[src/rtl/des_key_sched.sv]
`default_nettype none
// ============================================================================
//  Module   : des_key_sched
//  Function : Sequential DES key schedule. Accepts a 64-bit key, applies
//             PC-1, then streams the sixteen 48-bit round subkeys one per
//             consumer handshake in encrypt (K1..K16) or decrypt (K16..K1)
//             order.
//  Revision : 1.0 - initial release
// ============================================================================
module des_key_sched (
   input  logic        clk,
   input  logic        rst_n,
   input  logic        key_valid,
   output logic        key_ready,
   input  logic [63:0] key_in,
   input  logic        decrypt,
   input  logic        abort,
   output logic        subkey_valid,
   input  logic        subkey_ready,
   output logic [47:0] subkey,
   output logic [4:0]  round,
   output logic        last
);

   typedef enum logic [0:0] {
      ST_IDLE = 1'b0,
      ST_GEN  = 1'b1
   } state_t;

   // PC-1 in DES bit numbering (bit 1 = key_in[63]); first 28 entries form C, rest D.
   localparam int unsigned c_pc1 [56] = '{
      57, 49, 41, 33, 25, 17,  9,  1, 58, 50, 42, 34, 26, 18,
      10,  2, 59, 51, 43, 35, 27, 19, 11,  3, 60, 52, 44, 36,
      63, 55, 47, 39, 31, 23, 15,  7, 62, 54, 46, 38, 30, 22,
      14,  6, 61, 53, 45, 37, 29, 21, 13,  5, 28, 20, 12,  4
   };

   // PC-2 in DES bit numbering of the 56-bit CD (bit 1 = C msb).
   localparam int unsigned c_pc2 [48] = '{
      14, 17, 11, 24,  1,  5,  3, 28, 15,  6, 21, 10,
      23, 19, 12,  4, 26,  8, 16,  7, 27, 20, 13,  2,
      41, 52, 31, 37, 47, 55, 30, 40, 51, 45, 33, 48,
      44, 49, 39, 56, 34, 53, 46, 42, 50, 36, 29, 32
   };

   // Bit r set means round r uses a 2-bit rotation, otherwise 1 bit.
   localparam logic [31:0] c_dbl = 32'h0000_FDF8;

   state_t      r_state;
   logic [27:0] r_c;
   logic [27:0] r_d;
   logic [4:0]  r_round;
   logic        r_mode;

   logic [55:0] w_pc1;
   logic [27:0] w_c0;
   logic [27:0] w_d0;
   logic [55:0] w_cd;
   logic [47:0] w_pc2;
   logic        w_enc_two;
   logic        w_dec_two;
   logic        w_unused_parity;

   function automatic logic [27:0] rotl28(input logic [27:0] x, input logic two);
      return two ? {x[25:0], x[27:26]} : {x[26:0], x[27]};
   endfunction

   function automatic logic [27:0] rotr28(input logic [27:0] x, input logic two);
      return two ? {x[1:0], x[27:2]} : {x[0], x[27:1]};
   endfunction

   // PC-1 wiring from the incoming key
   for (genvar gi = 0; gi < 56; gi++) begin : g_pc1
      assign w_pc1[55-gi] = key_in[64 - c_pc1[gi]];
   end

   assign w_c0 = w_pc1[55:28];
   assign w_d0 = w_pc1[27:0];

   // Parity bits (DES bits 8,16,...,64) play no part in the schedule
   assign w_unused_parity = ^{key_in[56], key_in[48], key_in[40], key_in[32],
                              key_in[24], key_in[16], key_in[8],  key_in[0]};

   // PC-2 wiring from the live C/D registers
   assign w_cd = {r_c, r_d};
   for (genvar gj = 0; gj < 48; gj++) begin : g_pc2
      assign w_pc2[47-gj] = w_cd[56 - c_pc2[gj]];
   end

   // Encrypt walks forward to round+1; decrypt undoes the shift of round 17-round
   assign w_enc_two = c_dbl[r_round + 5'd1];
   assign w_dec_two = c_dbl[5'd17 - r_round];

   // Control FSM with C/D rotation datapath
   always_ff @(posedge clk or negedge rst_n) begin
      if (!rst_n) begin
         r_state <= ST_IDLE;
         r_c     <= '0;
         r_d     <= '0;
         r_round <= '0;
         r_mode  <= 1'b0;
      end else if (abort) begin
         r_state <= ST_IDLE;
         r_round <= '0;
      end else begin
         case (r_state)
            ST_IDLE: begin
               if (key_valid) begin
                  r_mode  <= decrypt;
                  r_round <= 5'd1;
                  r_state <= ST_GEN;
                  // C16D16 == C0D0, so decrypt starts from the unshifted halves
                  if (decrypt) begin
                     r_c <= w_c0;
                     r_d <= w_d0;
                  end else begin
                     r_c <= rotl28(w_c0, 1'b0);
                     r_d <= rotl28(w_d0, 1'b0);
                  end
               end
            end
            ST_GEN: begin
               if (subkey_ready) begin
                  if (r_round == 5'd16) begin
                     r_state <= ST_IDLE;
                     r_round <= '0;
                  end else begin
                     r_round <= r_round + 5'd1;
                     if (r_mode) begin
                        r_c <= rotr28(r_c, w_dec_two);
                        r_d <= rotr28(r_d, w_dec_two);
                     end else begin
                        r_c <= rotl28(r_c, w_enc_two);
                        r_d <= rotl28(r_d, w_enc_two);
                     end
                  end
               end
            end
            default: r_state <= ST_IDLE;
         endcase
      end
   end

   // Outputs decode directly from registered state
   assign key_ready    = (r_state == ST_IDLE);
   assign subkey_valid = (r_state == ST_GEN);
   assign subkey       = subkey_valid ? w_pc2 : '0;
   assign round        = r_round;
   assign last         = subkey_valid && (r_round == 5'd16);

endmodule
`default_nettype wire

[config.mk]
export PLATFORM = asap7
export DESIGN_NAME = des_key_sched
export DESIGN_NICKNAME = d
export VERILOG_FILES = /design/src/rtl/des_key_sched.sv
export SDC_FILE = /design/constraint.sdc
export NUM_CORES = 1
export LEC_CHECK = 0
export ABC_AREA = 1
export BUFFER_PORTS_ARGS = -buffer_cell BUFx3_ASAP7_75t_R
export CAP_MARGIN = 25
export CORE_ASPECT_RATIO = 1.75
export CORE_MARGIN = 1
export CORE_UTILIZATION = 25
export CORNER = TC
export CTS_BUF_LIST = BUFx8_ASAP7_75t_R
export CTS_CLUSTER_SIZE = 16
export DETAILED_ROUTE_END_ITERATION = 12
export GPL_ROUTABILITY_DRIVEN = 0
export HOLD_SLACK_MARGIN = 3.0
export RECOVER_POWER = 50
export SLEW_MARGIN = 20
export SYNTH_ARGS = -nofsm -noshare
export SYNTH_HDL_FRONTEND = slang
export SYNTH_SLANG_ARGS = --single-unit
[constraint.sdc]
# times in ps, capacitances in fF
create_clock -name clk -period 269 [get_ports clk]
set_input_delay 40.35 -clock clk [delete_from_list [all_inputs] [get_ports clk]]
set_output_delay 40.35 -clock clk [all_outputs]
set_load 1 [all_outputs]
* After elaboration in Yosys (flattened, before gate mapping)
Memory sizes are Yosys's and may differ from the RTL's.
Index checks and enable logic that the tools add are counted.
** Word-level totals
- Bits in registers :: 63
- Memory bits (read-only) :: 64
- Logic and storage cells :: 52
- Memories kept :: 2
** Cells by class
- Add/subtract/negate cells :: 2
- $lt $le $gt $ge :: 2
- Equality and inequality tests :: 6
- Mux-type cells :: 29
- Bitwise logic cells :: 2
- Reductions and logical operators :: 4
** Memories
- (no name shown) :: words 32, bits a word 1, rd ports 1, clocked after memory_dff 0, wr ports 0, line 92 : assign w_dec_two = c_dbl[5'd17 - r_round];
- (no name shown) :: words 32, bits a word 1, rd ports 1, clocked after memory_dff 0, wr ports 0, line 91 : assign w_enc_two = c_dbl[r_round + 5'd1];
** Operator list (number)
- $mux W28 :: 14
- $pmux W28 S2 :: 2
- $mux W48 :: 1
- $mux W5 :: 4
- $lt A5 B6 Y1 const B :: 2
- $pmux W5 S2 :: 1
- $mux W1 :: 6
- $ne A2 B2 Y1 const B :: 3
- $add A5 B1 Y5 const B :: 1
- $eq A5 B5 Y1 const B :: 1
- $sub A5 B5 Y5 const A :: 1
- $reduce_and A4 Y1 :: 1
- $ne A3 B2 Y1 const B :: 1
- $ne A3 B3 Y1 const B :: 1
- $reduce_and A3 Y1 :: 1
- $not A1 Y1 :: 2
- $pmux W1 S2 :: 1
- $reduce_and A2 Y1 :: 1
- $logic_and A1 B1 Y1 :: 1

* Logic depth before layout (Yosys ltp)
Gate-level depths: netlist of run 1.
- Depth after elaboration :: 8
- Gate-level depth with buffers :: 9

* Worst setup path after synthesis of run 1
Ideal clock, no wire load.
- Path kind :: reg2reg
- Start :: register r_round[0], in the netlist round[0]
- End :: register r_c[10]
- Library setup time :: 23.6 ps
- Arrival time :: 273.1 ps
- Required time :: 245.4 ps
- Setup slack :: -27.7 ps
- Cell stages (with the launch flop) :: 9
- Buffers on the path :: 2
- Path through :: DFFASRHQNx1 > NOR2x1 > AOI21x1 > BUFx2 > BUFx2 > NAND3x1 > NAND3x1 > NAND2x1 > AOI21x1
** Between the ends
- Word-level cells in the longest chain between the ends :: 8
- Elaborated cells between the ends (all ways) :: 15
- Those cells by class :: 2 x add/sub; 2 x eq/ne; 8 x mux; 1 x reduce/logical; 2 x memory
** Ends and longest elaborated chain
- start: declaration :: line 52 : logic [4:0] r_round;
- start signal: assignment :: line 128 : r_round <= r_round + 5'd1;
- $add A5 B1 Y5 / $sub A5 B5 Y5 (equally long branches) :: line 91, 92
- $mem_v2 Z32 W1 (on tied branches)
- $mux W1 (on tied branches) :: line 91, 92
- $mux W28 (on tied branches) :: line 65, 69
- $mux W28 :: line 129 : if (r_mode) begin
- $mux W28 :: line 124 : if (r_round == 5'd16) begin
- $mux W28 :: line 123 : if (subkey_ready) begin
- $pmux W28 S2 :: line 106 : case (r_state)
- end signal: assignment :: line 114 : r_c <= w_c0;
- end signal: assignment :: line 130 : r_c <= rotr28(r_c, w_dec_two);
- end signal: assignment :: line 133 : r_c <= rotl28(r_c, w_enc_two);
- end: declaration :: line 50 : logic [27:0] r_c;
Several ways; a longest one is shown, not always the timed one. The select of a mux whose other input is x is not followed.
A chain may end at the register's enable or synchronous reset.

* Final worst setup path of run 1
- Start :: register r_round[3], in the netlist round[3]
- End :: register r_d[0]
** Between the ends
- Word-level cells in the longest chain between the ends :: 8
- Elaborated cells between the ends (all ways) :: 15
- Those cells by class :: 2 x add/sub; 2 x eq/ne; 8 x mux; 1 x reduce/logical; 2 x memory
** Ends and longest elaborated chain
- $add A5 B1 Y5 / $sub A5 B5 Y5 (equally long branches) :: line 91, 92
- $mem_v2 Z32 W1 (on tied branches)
- $mux W1 (on tied branches) :: line 91, 92
- $mux W28 (on tied branches) :: line 65, 69
- $mux W28 :: line 129
- $mux W28 :: line 124
- $mux W28 :: line 123
- $pmux W28 S2 :: line 106
- end signal: assignment :: line 115 : r_d <= w_d0;
- end signal: assignment :: line 131 : r_d <= rotr28(r_d, w_dec_two);
- end signal: assignment :: line 134 : r_d <= rotl28(r_d, w_enc_two);
- end: declaration :: line 51 : logic [27:0] r_d;
Several ways; a longest one is shown, not always the timed one. The select of a mux whose other input is x is not followed.

==> results of run 1 <==
repair_timing:
| item | CTS | global route |
|---|---|---|
| setup buffers | 29 | 30 |
| pin swaps | 23 | 31 |
| endpoints found under the setup margin | 106 | 110 |
| endpoints found under the hold margin | 29 | 0 |
| hold buffers | 1 | 0 |
| resized for setup | 139 | 54 |
| cloned | 20 | 2 |
per-layer routing:
| layer | routed length, um | track usage | share of wire |
|---|---|---|---|
| M7 | 0 | 0 | 0 |
| M6 | 0 | 0 | 0 |
| M5 | 178 | 0.0323 | 0.053 |
| M4 | 217 | 0.0171 | 0.065 |
| M3 | 1920 | 0.175 | 0.57 |
| M2 | 1020 | 0.138 | 0.31 |
cells by family after synthesis:
group                  after synthesis
buffers and inverters              159
AND/OR/NAND/NOR                    239
XOR/XNOR                             1
flip-flops                          63
other                                1
AO/OA/AOI/OAI                      430
worst register-to-register path, stage by stage (launching register included):
cell,delay [ps]
DFFASRHQNx1,79
INVx2,20
NAND2x2,16
NAND2x2,21
BUFx6f,30
INVx8,13
BUFx4f,29
OAI21x1,17
NAND3x1,19
NAND2x1,15
AOI21x1,13
final timing paths:
check / to / start / slack (ps)
setup / recovery: r_d[0]$_DFFE_PN0P_ / round[3]$_DFFE_PN0P_ / -21
hold / removal: r_c[5]$_DFFE_PN0P_ / rst_n / 23
setup reg to reg: r_d[0]$_DFFE_PN0P_ / round[3]$_DFFE_PN0P_ / -21
hold reg to reg: r_c[10]$_DFFE_PN0P_ / r_c[10]$_DFFE_PN0P_ / 71
max in group asynchronous: r_d[5]$_DFFE_PN0P_ / rst_n / 136
min in group clk: subkey_valid$_DFF_PN0_ / subkey_ready / 25
placed cells by master, fill, tap and decap left out, types with 8 or more instances in the layout:
cell type	synthesis	final
AND2x2	60	59
AO21x1	58	58
AOI211x1	56	56
AOI21x1	175	175
BUFx12f	0	32
BUFx3	11	183
BUFx6f	0	40
BUFx8	0	15
DFFASRHQNx1	63	63
INVx1	65	61
NAND2x1	44	32
NAND2x2	2	14
NAND3x1	68	64
NOR2x1	56	8
NOR2x2	0	48
OA21x2	58	58
OAI21x1	83	83
TIEHIx1	1	63
state kept, by name, indices dropped and copies added (netlist names):
signal / count
r_c: 28
r_d: 28
r_mode: 1
round: 5
subkey_valid: 1
layout make-up:
class | instances | area (um2) | share of cell area
well taps | 204 | 5.95 | 0.0389
tie cells | 63 | 2.76 | 0.0180
clock inverters | 2 | 0.131 | 0.000857
clock buffers | 14 | 2.45 | 0.0160
inverters | 69 | 3.31 | 0.0216
repair buffers | 273 | 32.8 | 0.214
flip-flops and latches | 63 | 23.9 | 0.156
multi-input cells | 671 | 81.8 | 0.534
where the power goes:
group | leakage [nW] | switching [W] | internal [W]
logic | 122 | 0.000851 | 0.000678
clock network | 3.47 | 0.000111 | 0.000177
registers | 11.6 | 0.000140 | 0.000422
total | 137 | 0.00110 | 0.00128
per-stage QoR:
stage	instance area [um2]	hold slack, ps
3_5_place_dp	132	56.0
3_3_place_gp	132	55.5
6_report	153	23.0
5_1_grt	153	23.9
4_1_cts	147	11.9
2_1_floorplan	115	19.2
==> results.json, run 1 <==
{
  "outcome": "complete, but fails checks",
  "violations": "setup timing",
  "worst_pin_slew_ps": 164,
  "p_leak_nw": 137,
  "clkTransAtPathRegs_ps": 15,
  "final_core_util": 0.350,
  "crit_path_end_kind": "flop",
  "synth_ff_type": "DFFASRHQNx1",
  "ys_ff_latch": 63,
  "synth_comb_area_leader": "compound AO/OA/AOI/OAI gates",
  "yosys.area_share.adder": 0,
  "startpoint_type": "flop",
  "crit_path_max_fanout": 7,
  "yosysUniqueCellTypes": 27,
  "h-tree-depth": 3,
  "fin_cells": 1359,
  "cp.depth": 10,
  "synth_xor_area_frac": 0.00144,
  "dp.cells": 1262,
  "synth_cells": 893,
  "syn_area_per_cell_um2": 0.124,
  "clock_latency_ps": 55,
  "ios": 126,
  "synth_compound_area_frac": 0.458,
  "die_height_um": 29.9,
  "vias": 9295,
  "die_area_um2": 536,
  "maxSlewHeadroom": 0.488,
  "n_antenna_cell": 0,
  "cts_buffer_depth": 2,
  "grt-ovfl-total": 0,
  "synth.most_common_cell": "AOI21x1",
  "cts_made_buffers": 9,
  "drc_errors": 0,
  "crit_family": "buffers and inverters",
  "postRouteAntennaNets": 0,
  "cts_root_buffer": "BUFx8",
  "dr.pass1.iters": 4,
  "setup_tns_ps": -1014,
  "area_growth_pct": 37.8,
  "finalCritPeriodShare": 1.08,
  "detail_route.wirelength_um": 3330,
  "core_area_um2": 437,
  "initial_utilization": 0.254,
  "vias_per_cell": 6.84,
  "finalHoldViolations": 0,
  "synth_largest_area_cell": "DFFASRHQNx1",
  "dp_hpwl_um": 2380,
  "ys_async_sr_fraction": 1.00,
  "rsz0062_at_grt": "yes",
  "crit_path_frequent_cell": "NAND2x2",
  "grt_pass1_vias": 8853,
  "rr_worst_depth": 10,
  "fmax_ghz": 3.45,
  "yosys-top-cells-area": "DFFASRHQNx1, AOI21x1, NAND3x1",
  "fill_cells": 2078,
  "vdd_drop_max_v": 0.00446,
  "clock_skew_ps": 3.48,
  "num_rows": 102,
  "wl_per_cell_um": 2.45,
  "crit_buf_inv": 4,
  "clock-sinks": 63,
  "synth_top_area_frac": 0.215,
  "power_w": 0.00238,
  "critPathMaxStageDelay_ps": 79,
  "maxCapViolCount": 0,
  "ys_warn_count": 1,
  "crit_path_top_delay_cell": "DFFASRHQNx1",
  "crit_chain": "INVx2, NAND2x2, NAND2x2, BUFx6f, INVx8, BUFx4f, OAI21x1, NAND3x1, NAND2x1, AOI21x1",
  "p_per_area_nw_per_um2": 15500,
  "worst-setup-path-type": "reg -> reg",
  "synthTopCellsByCount": "AOI21x1, OAI21x1, BUFx2",
  "drive_gt1_frac": 0.422,
  "die_w_um": 17.9,
  "ys_seq_area_frac": 0.215,
  "hold_path_class": "in -> async",
  "numPortBuffers": 117,
  "grt_usage": 0.0754,
  "synth-simple-area-share": 0.235,
  "arrival_ps": 326,
  "post-place-ws_ps": -25.7,
  "slew_viol_final": 0,
  "setup_viol": 96,
  "grt_start_max_net_pins": 44,
  "required_ps": 305,
  "tritoncts": "built",
  "drtIter0Drc": 203,
  "grt_first_pass_wirelength_um": 5020,
  "finalNetCount": 1220,
  "synth_area_um2": 111,
  "finalWorstSetupSlack_ps": -21.0,
  "finalCriticalPeriod_ps": 290
}
Power figures use the tool's default switching activity.
==> run 2, diff against run 1 <==
--- a/config.mk
+++ b/config.mk
@@ -17,6 +17,7 @@
 export DETAILED_ROUTE_END_ITERATION = 12
 export GPL_ROUTABILITY_DRIVEN = 0
 export HOLD_SLACK_MARGIN = 3.0
+export PLACE_DENSITY = 0.51
 export RECOVER_POWER = 50
 export SLEW_MARGIN = 20
 export SYNTH_ARGS = -nofsm -noshare
==> results.json, run 2 (synthesized netlist as in run 1, its figures left out) <==
{
  "slew_viol_final": 0,
  "die_height_um": 29.9,
  "crit_path_end_kind": "flop",
  "violations": "setup timing",
  "p_leak_nw": 142,
  "cp-startpoint": "round[3]$_DFFE_PN0P_",
  "maxCapViolCount": 0,
  "hold_depth": 3,
  "clock-sinks": 63,
  "core_area_um2": 437,
  "required_ps": 308,
  "r2r_end": "r_c[23]$_DFFE_PN0P_",
  "timing.rr.start": "round[3]$_DFFE_PN0P_",
  "maxSlewHeadroom": 0.536,
  "cts_made_buffers": 9,
  "cts_root_buffer": "BUFx8",
  "drc_errors": 0,
  "grt_pass1_vias": 9055,
  "arrival_ps": 327,
  "crit_path_max_fanout": 7,
  "fmax_ghz": 3.47,
  "num_rows": 102,
  "clkTransAtPathRegs_ps": 15,
  "postRouteAntennaNets": 0,
  "finalHoldViolations": 0,
  "area_growth_pct": 39.7,
  "die_w_um": 17.9,
  "outcome": "complete, but fails checks",
  "dp_hpwl_um": 2390,
  "finalNetCount": 1203,
  "vias": 9246,
  "vias_per_cell": 6.89,
  "startpoint_type": "flop",
  "worst_pin_slew_ps": 148,
  "h-tree-depth": 3,
  "hold_path_class": "in -> reg",
  "setup_viol": 83,
  "grt_usage": 0.0788,
  "wl_per_cell_um": 2.66,
  "cts_buffer_depth": 2,
  "vdd_drop_max_v": 0.00430,
  "p_per_area_nw_per_um2": 14900,
  "fin_cells": 1342,
  "layout_common_cells": "AOI21x1, BUFx3, OAI21x1, INVx1",
  "worst-setup-path-type": "reg -> reg",
  "whs_ps": 20.8,
  "rsz0062_at_grt": "yes",
  "detail_route.wirelength_um": 3570,
  "crit_end": "r_c[23]$_DFFE_PN0P_",
  "drtIter0Drc": 106,
  "numPortBuffers": 117,
  "grt-ovfl-total": 0,
  "ios": 126,
  "drive_gt1_frac": 0.430,
  "grt_first_pass_wirelength_um": 5200,
  "tritoncts": "built",
  "finalCriticalPeriod_ps": 288,
  "finalWorstSetupSlack_ps": -19.4,
  "fill_cells": 2173,
  "final_common_cell": "AOI21x1",
  "n_antenna_cell": 0,
  "initial_utilization": 0.254,
  "r2r_slack_ps": -19,
  "hold_start": "abort",
  "die_area_um2": 536,
  "finalCritPeriodShare": 1.07,
  "grt_start_max_net_pins": 42,
  "dr.pass1.iters": 4,
  "setup_tns_ps": -817,
  "rr_worst_depth": 10,
  "dp.cells": 1248,
  "clock_skew_ps": 3.01,
  "clock_latency_ps": 57
}
-- run 2: stage by stage --
stage / utilization / instance area (um2) / setup WS [ps] / total power (W)
detailed placement: 0.301 / 132 / -28.0 / 0.00184
global placement: 0.301 / 132 / -26.7 / 0.00183
global route: 0.355 / 155 / -28.2 / 0.00241
finish: 0.355 / 155 / -19.4 / 0.00232
floorplan: - / 115 / -6.62 / 0.00158
CTS: 0.334 / 146 / -24.0 / 0.00221
-- run 2: per-layer routing --
layer  GRT usage  wire length [um]  up-vias
M4        0.0176               179       94
M7             0                 0        -
M1             -                 -     3479
M5        0.0243               127        0
M2         0.140              1110     5289
M3         0.194              2150      384
M6             0                 0        0
-- run 2: worst min path at each step --
stage,slack [ps],to
finish,21,r_mode$_DFFE_PN0P_
CTS,17,r_mode$_DFFE_PN0P_
global placement,49,r_c[5]$_DFFE_PN0P_
detailed placement,49,r_c[5]$_DFFE_PN0P_
floorplan,19,r_c[0]$_DFFE_PN0P_
global route,19,r_mode$_DFFE_PN0P_
-- run 2: area by class of cell --
cell class / instances / area [um2] / share of cell area
inverters: 69 / 3.24 / 0.0209
tie cells: 63 / 2.76 / 0.0178
flip-flops and latches: 63 / 23.9 / 0.154
clock inverters: 6 / 0.350 / 0.00226
multi-input cells: 671 / 85.0 / 0.548
clock buffers: 10 / 1.75 / 0.0113
repair buffers: 256 / 32.3 / 0.208
well taps: 204 / 5.95 / 0.0383
-- run 2: report_power, final --
part           internal [W]  switching [W]  leakage (nW)
combinational      0.000632       0.000870           128
sequential         0.000422       0.000143          11.6
clock              0.000132       0.000118          2.69
total               0.00119        0.00113           142
-- run 2: what timing repair did --
action	4_1_cts	5_1_grt
pin swaps	27	47
setup buffers	22	23
cloned	20	11
endpoints found under the hold margin	18	0
resized for setup	107	89
endpoints found under the setup margin	104	108
hold buffers	3	0
-- run 2: worst max-delay path, cell delays in order, from the launching register on --
cell	delay, ps
DFFASRHQNx1	61
BUFx3	27
INVx3	10
NAND2x2	13
NAND2x2	24
NAND2x2	36
BUFx6f	31
AOI21x1	13
NAND2x1	23
NAND2x1	14
AOI21x1	13
==> run 3, diff against run 2 <==
--- a/config.mk
+++ b/config.mk
@@ -10,14 +10,14 @@
 export CAP_MARGIN = 25
 export CORE_ASPECT_RATIO = 1.75
 export CORE_MARGIN = 1
-export CORE_UTILIZATION = 25
+export CORE_UTILIZATION = 50
 export CORNER = TC
 export CTS_BUF_LIST = BUFx8_ASAP7_75t_R
 export CTS_CLUSTER_SIZE = 16
 export DETAILED_ROUTE_END_ITERATION = 12
-export GPL_ROUTABILITY_DRIVEN = 0
+export GPL_ROUTABILITY_DRIVEN = 1
 export HOLD_SLACK_MARGIN = 3.0
-export PLACE_DENSITY = 0.51
+export PLACE_DENSITY_LB_ADDON = 0.3
 export RECOVER_POWER = 50
 export SLEW_MARGIN = 20
 export SYNTH_ARGS = -nofsm -noshare
==> results.json, run 3 (synthesized netlist as in run 1, its figures left out) <==
{
  "outcome": "complete, but fails checks",
  "violations": "setup timing",
  "numPortBuffers": 117,
  "clock-sinks": 63,
  "cts_made_buffers": 9,
  "worst_pin_slew_ps": 128,
  "clkTransAtPathRegs_ps": 17,
  "core_area_um2": 218,
  "switching_power_w": 0.00107,
  "drtIter0Drc": 207,
  "combPwrFrac": 0.643,
  "p_leak_nw": 123,
  "grt_usage": 0.118,
  "grt-ovfl-total": 0,
  "h-tree-depth": 3,
  "fill_cells": 1187,
  "crit_path_max_fanout": 6,
  "p_per_area_nw_per_um2": 15400,
  "p_int_w": 0.00115,
  "detail_route.wirelength_um": 2930,
  "area_growth_pct": 29.5,
  "crit_buf_inv": 3,
  "worst-setup-path-type": "reg -> reg",
  "crit_path_top_delay_cell": "DFFASRHQNx1",
  "drive_gt1_frac": 0.378,
  "crit_path_end_kind": "flop",
  "ios": 126,
  "grt_first_pass_wirelength_um": 4400,
  "clock_skew_ps": 3.73,
  "n_antenna_cell": 0,
  "rsz0062_at_grt": "yes",
  "tritoncts": "built",
  "gp_congestion": 0.559,
  "vias_per_cell": 7.28,
  "finalNetCount": 1171,
  "required_ps": 303,
  "dr.pass1.iters": 3,
  "finalCritPeriodShare": 1.08,
  "vdd_drop_max_v": 0.00591,
  "wl_per_cell_um": 2.35,
  "hold_path_class": "in -> async",
  "startpoint_type": "flop",
  "maxSlewHeadroom": 0.599,
  "seq_power_share": 0.247,
  "cts_buffer_depth": 2,
  "maxCapViolCount": 0,
  "die_w_um": 13.3,
  "layout_common_cells": "AOI21x1, BUFx3, OAI21x1, DFFASRHQNx1, TIEHIx1",
  "dp_hpwl_um": 1960,
  "setup_tns_ps": -877,
  "power_w": 0.00221,
  "finalWorstSetupSlack_ps": -21.2,
  "grt_start_max_net_pins": 42,
  "fmax_ghz": 3.45,
  "drc_errors": 0,
  "final_common_cell": "AOI21x1",
  "clock_latency_ps": 54,
  "vias": 9098,
  "slew_viol_final": 0,
  "die_height_um": 21.7,
  "critPathMaxStageDelay_ps": 77,
  "crit_chain": "NOR2x1, AOI21x1, BUFx6f, BUFx4f, BUFx3, NAND3x1, NAND3x1, NAND2x1, AOI21x1",
  "cts_root_buffer": "BUFx8",
  "crit_family": "simple AND/OR/NAND/NOR gates",
  "grt_pass1_vias": 8793,
  "initial_utilization": 0.509,
  "setup_viol": 88,
  "finalCriticalPeriod_ps": 290,
  "p_clk_frac": 0.110,
  "placed_cell_area_um2": 129,
  "arrival_ps": 324,
  "postRouteAntennaNets": 0,
  "final_area_um2": 144,
  "netSwitchingFraction": 0.482,
  "num_rows": 72,
  "final_core_util": 0.659,
  "die_area_um2": 288,
  "finalHoldViolations": 0
}
[run 3: final timing paths]
check | start | endpoint | slack, ps | depth (start not counted)
setup reg to reg | round[3]$_DFFE_PN0P_ | r_c[24]$_DFFE_PN0P_ | -21 | 9
max in group asynchronous | rst_n | r_d[0]$_DFFE_PN0P_ | 129 | 3
hold reg to reg | r_c[6]$_DFFE_PN0P_ | r_c[6]$_DFFE_PN0P_ | 71 | 2
min in group clk | subkey_ready | subkey_valid$_DFF_PN0_ | 24 | 3
setup / recovery | round[3]$_DFFE_PN0P_ | r_c[24]$_DFFE_PN0P_ | -21 | 9
hold / removal | rst_n | r_c[7]$_DFFE_PN0P_ | 22 | 2
[run 3: final cells by class]
cell class / instances / area, um2 / share of cell area
Tie cell: 63 / 2.76 / 0.0192
Multi-Input combinational cell: 671 / 81.5 / 0.567
Tap cell: 144 / 4.20 / 0.0292
Timing Repair Buffer: 224 / 26.1 / 0.182
Sequential cell: 63 / 23.9 / 0.166
Inverter: 69 / 3.25 / 0.0226
Clock buffer: 10 / 1.75 / 0.0122
Clock inverter: 5 / 0.306 / 0.00213
[run 3: layer usage]
metal / track usage / vias to the layer above / wire, um
M1: - / 3426 / -
M2: 0.217 / 5107 / 861
M3: 0.292 / 473 / 1790
M4: 0.0198 / 92 / 189
M5: 0.0323 / 0 / 91
M6: 0 / 0 / 0
M7: 0 / - / 0
[run 3: stage by stage]
stage / setup slack, ps / instances / hold WS (ps)
after global routing: -27.1 / 1249 / 22.1
final: -21.2 / 1249 / 21.7
after CTS: -12.8 / 1228 / 10.9
after floorplan: -6.62 / 955 / 19.2
after global placement: -18.4 / 1189 / 53.9
after detailed placement: -18.3 / 1189 / 54.4
[run 3: repair_timing]
action | 4_1_cts | 5_1_grt
hold endpoints to repair | 25 | 0
endpoints found under the setup margin | 104 | 105
gates cloned | 8 | 9
gates resized for setup | 52 | 70
setup buffers | 15 | 12
hold buffers | 1 | 0
pin swaps | 5 | 37
[run 3: power groups by stage]
| stage | Combinational, W | Sequential [W] | Clock (W) |
|---|---|---|---|
| CTS | 0.00132 | 0.000533 | 0.000244 |
| floorplan | 0.00106 | 0.000516 | 0 |
| global placement | 0.00127 | 0.000534 | 0 |
| global route | 0.00149 | 0.000555 | 0.000252 |
| finish | 0.00142 | 0.000547 | 0.000244 |
| detailed placement | 0.00128 | 0.000536 | 0 |
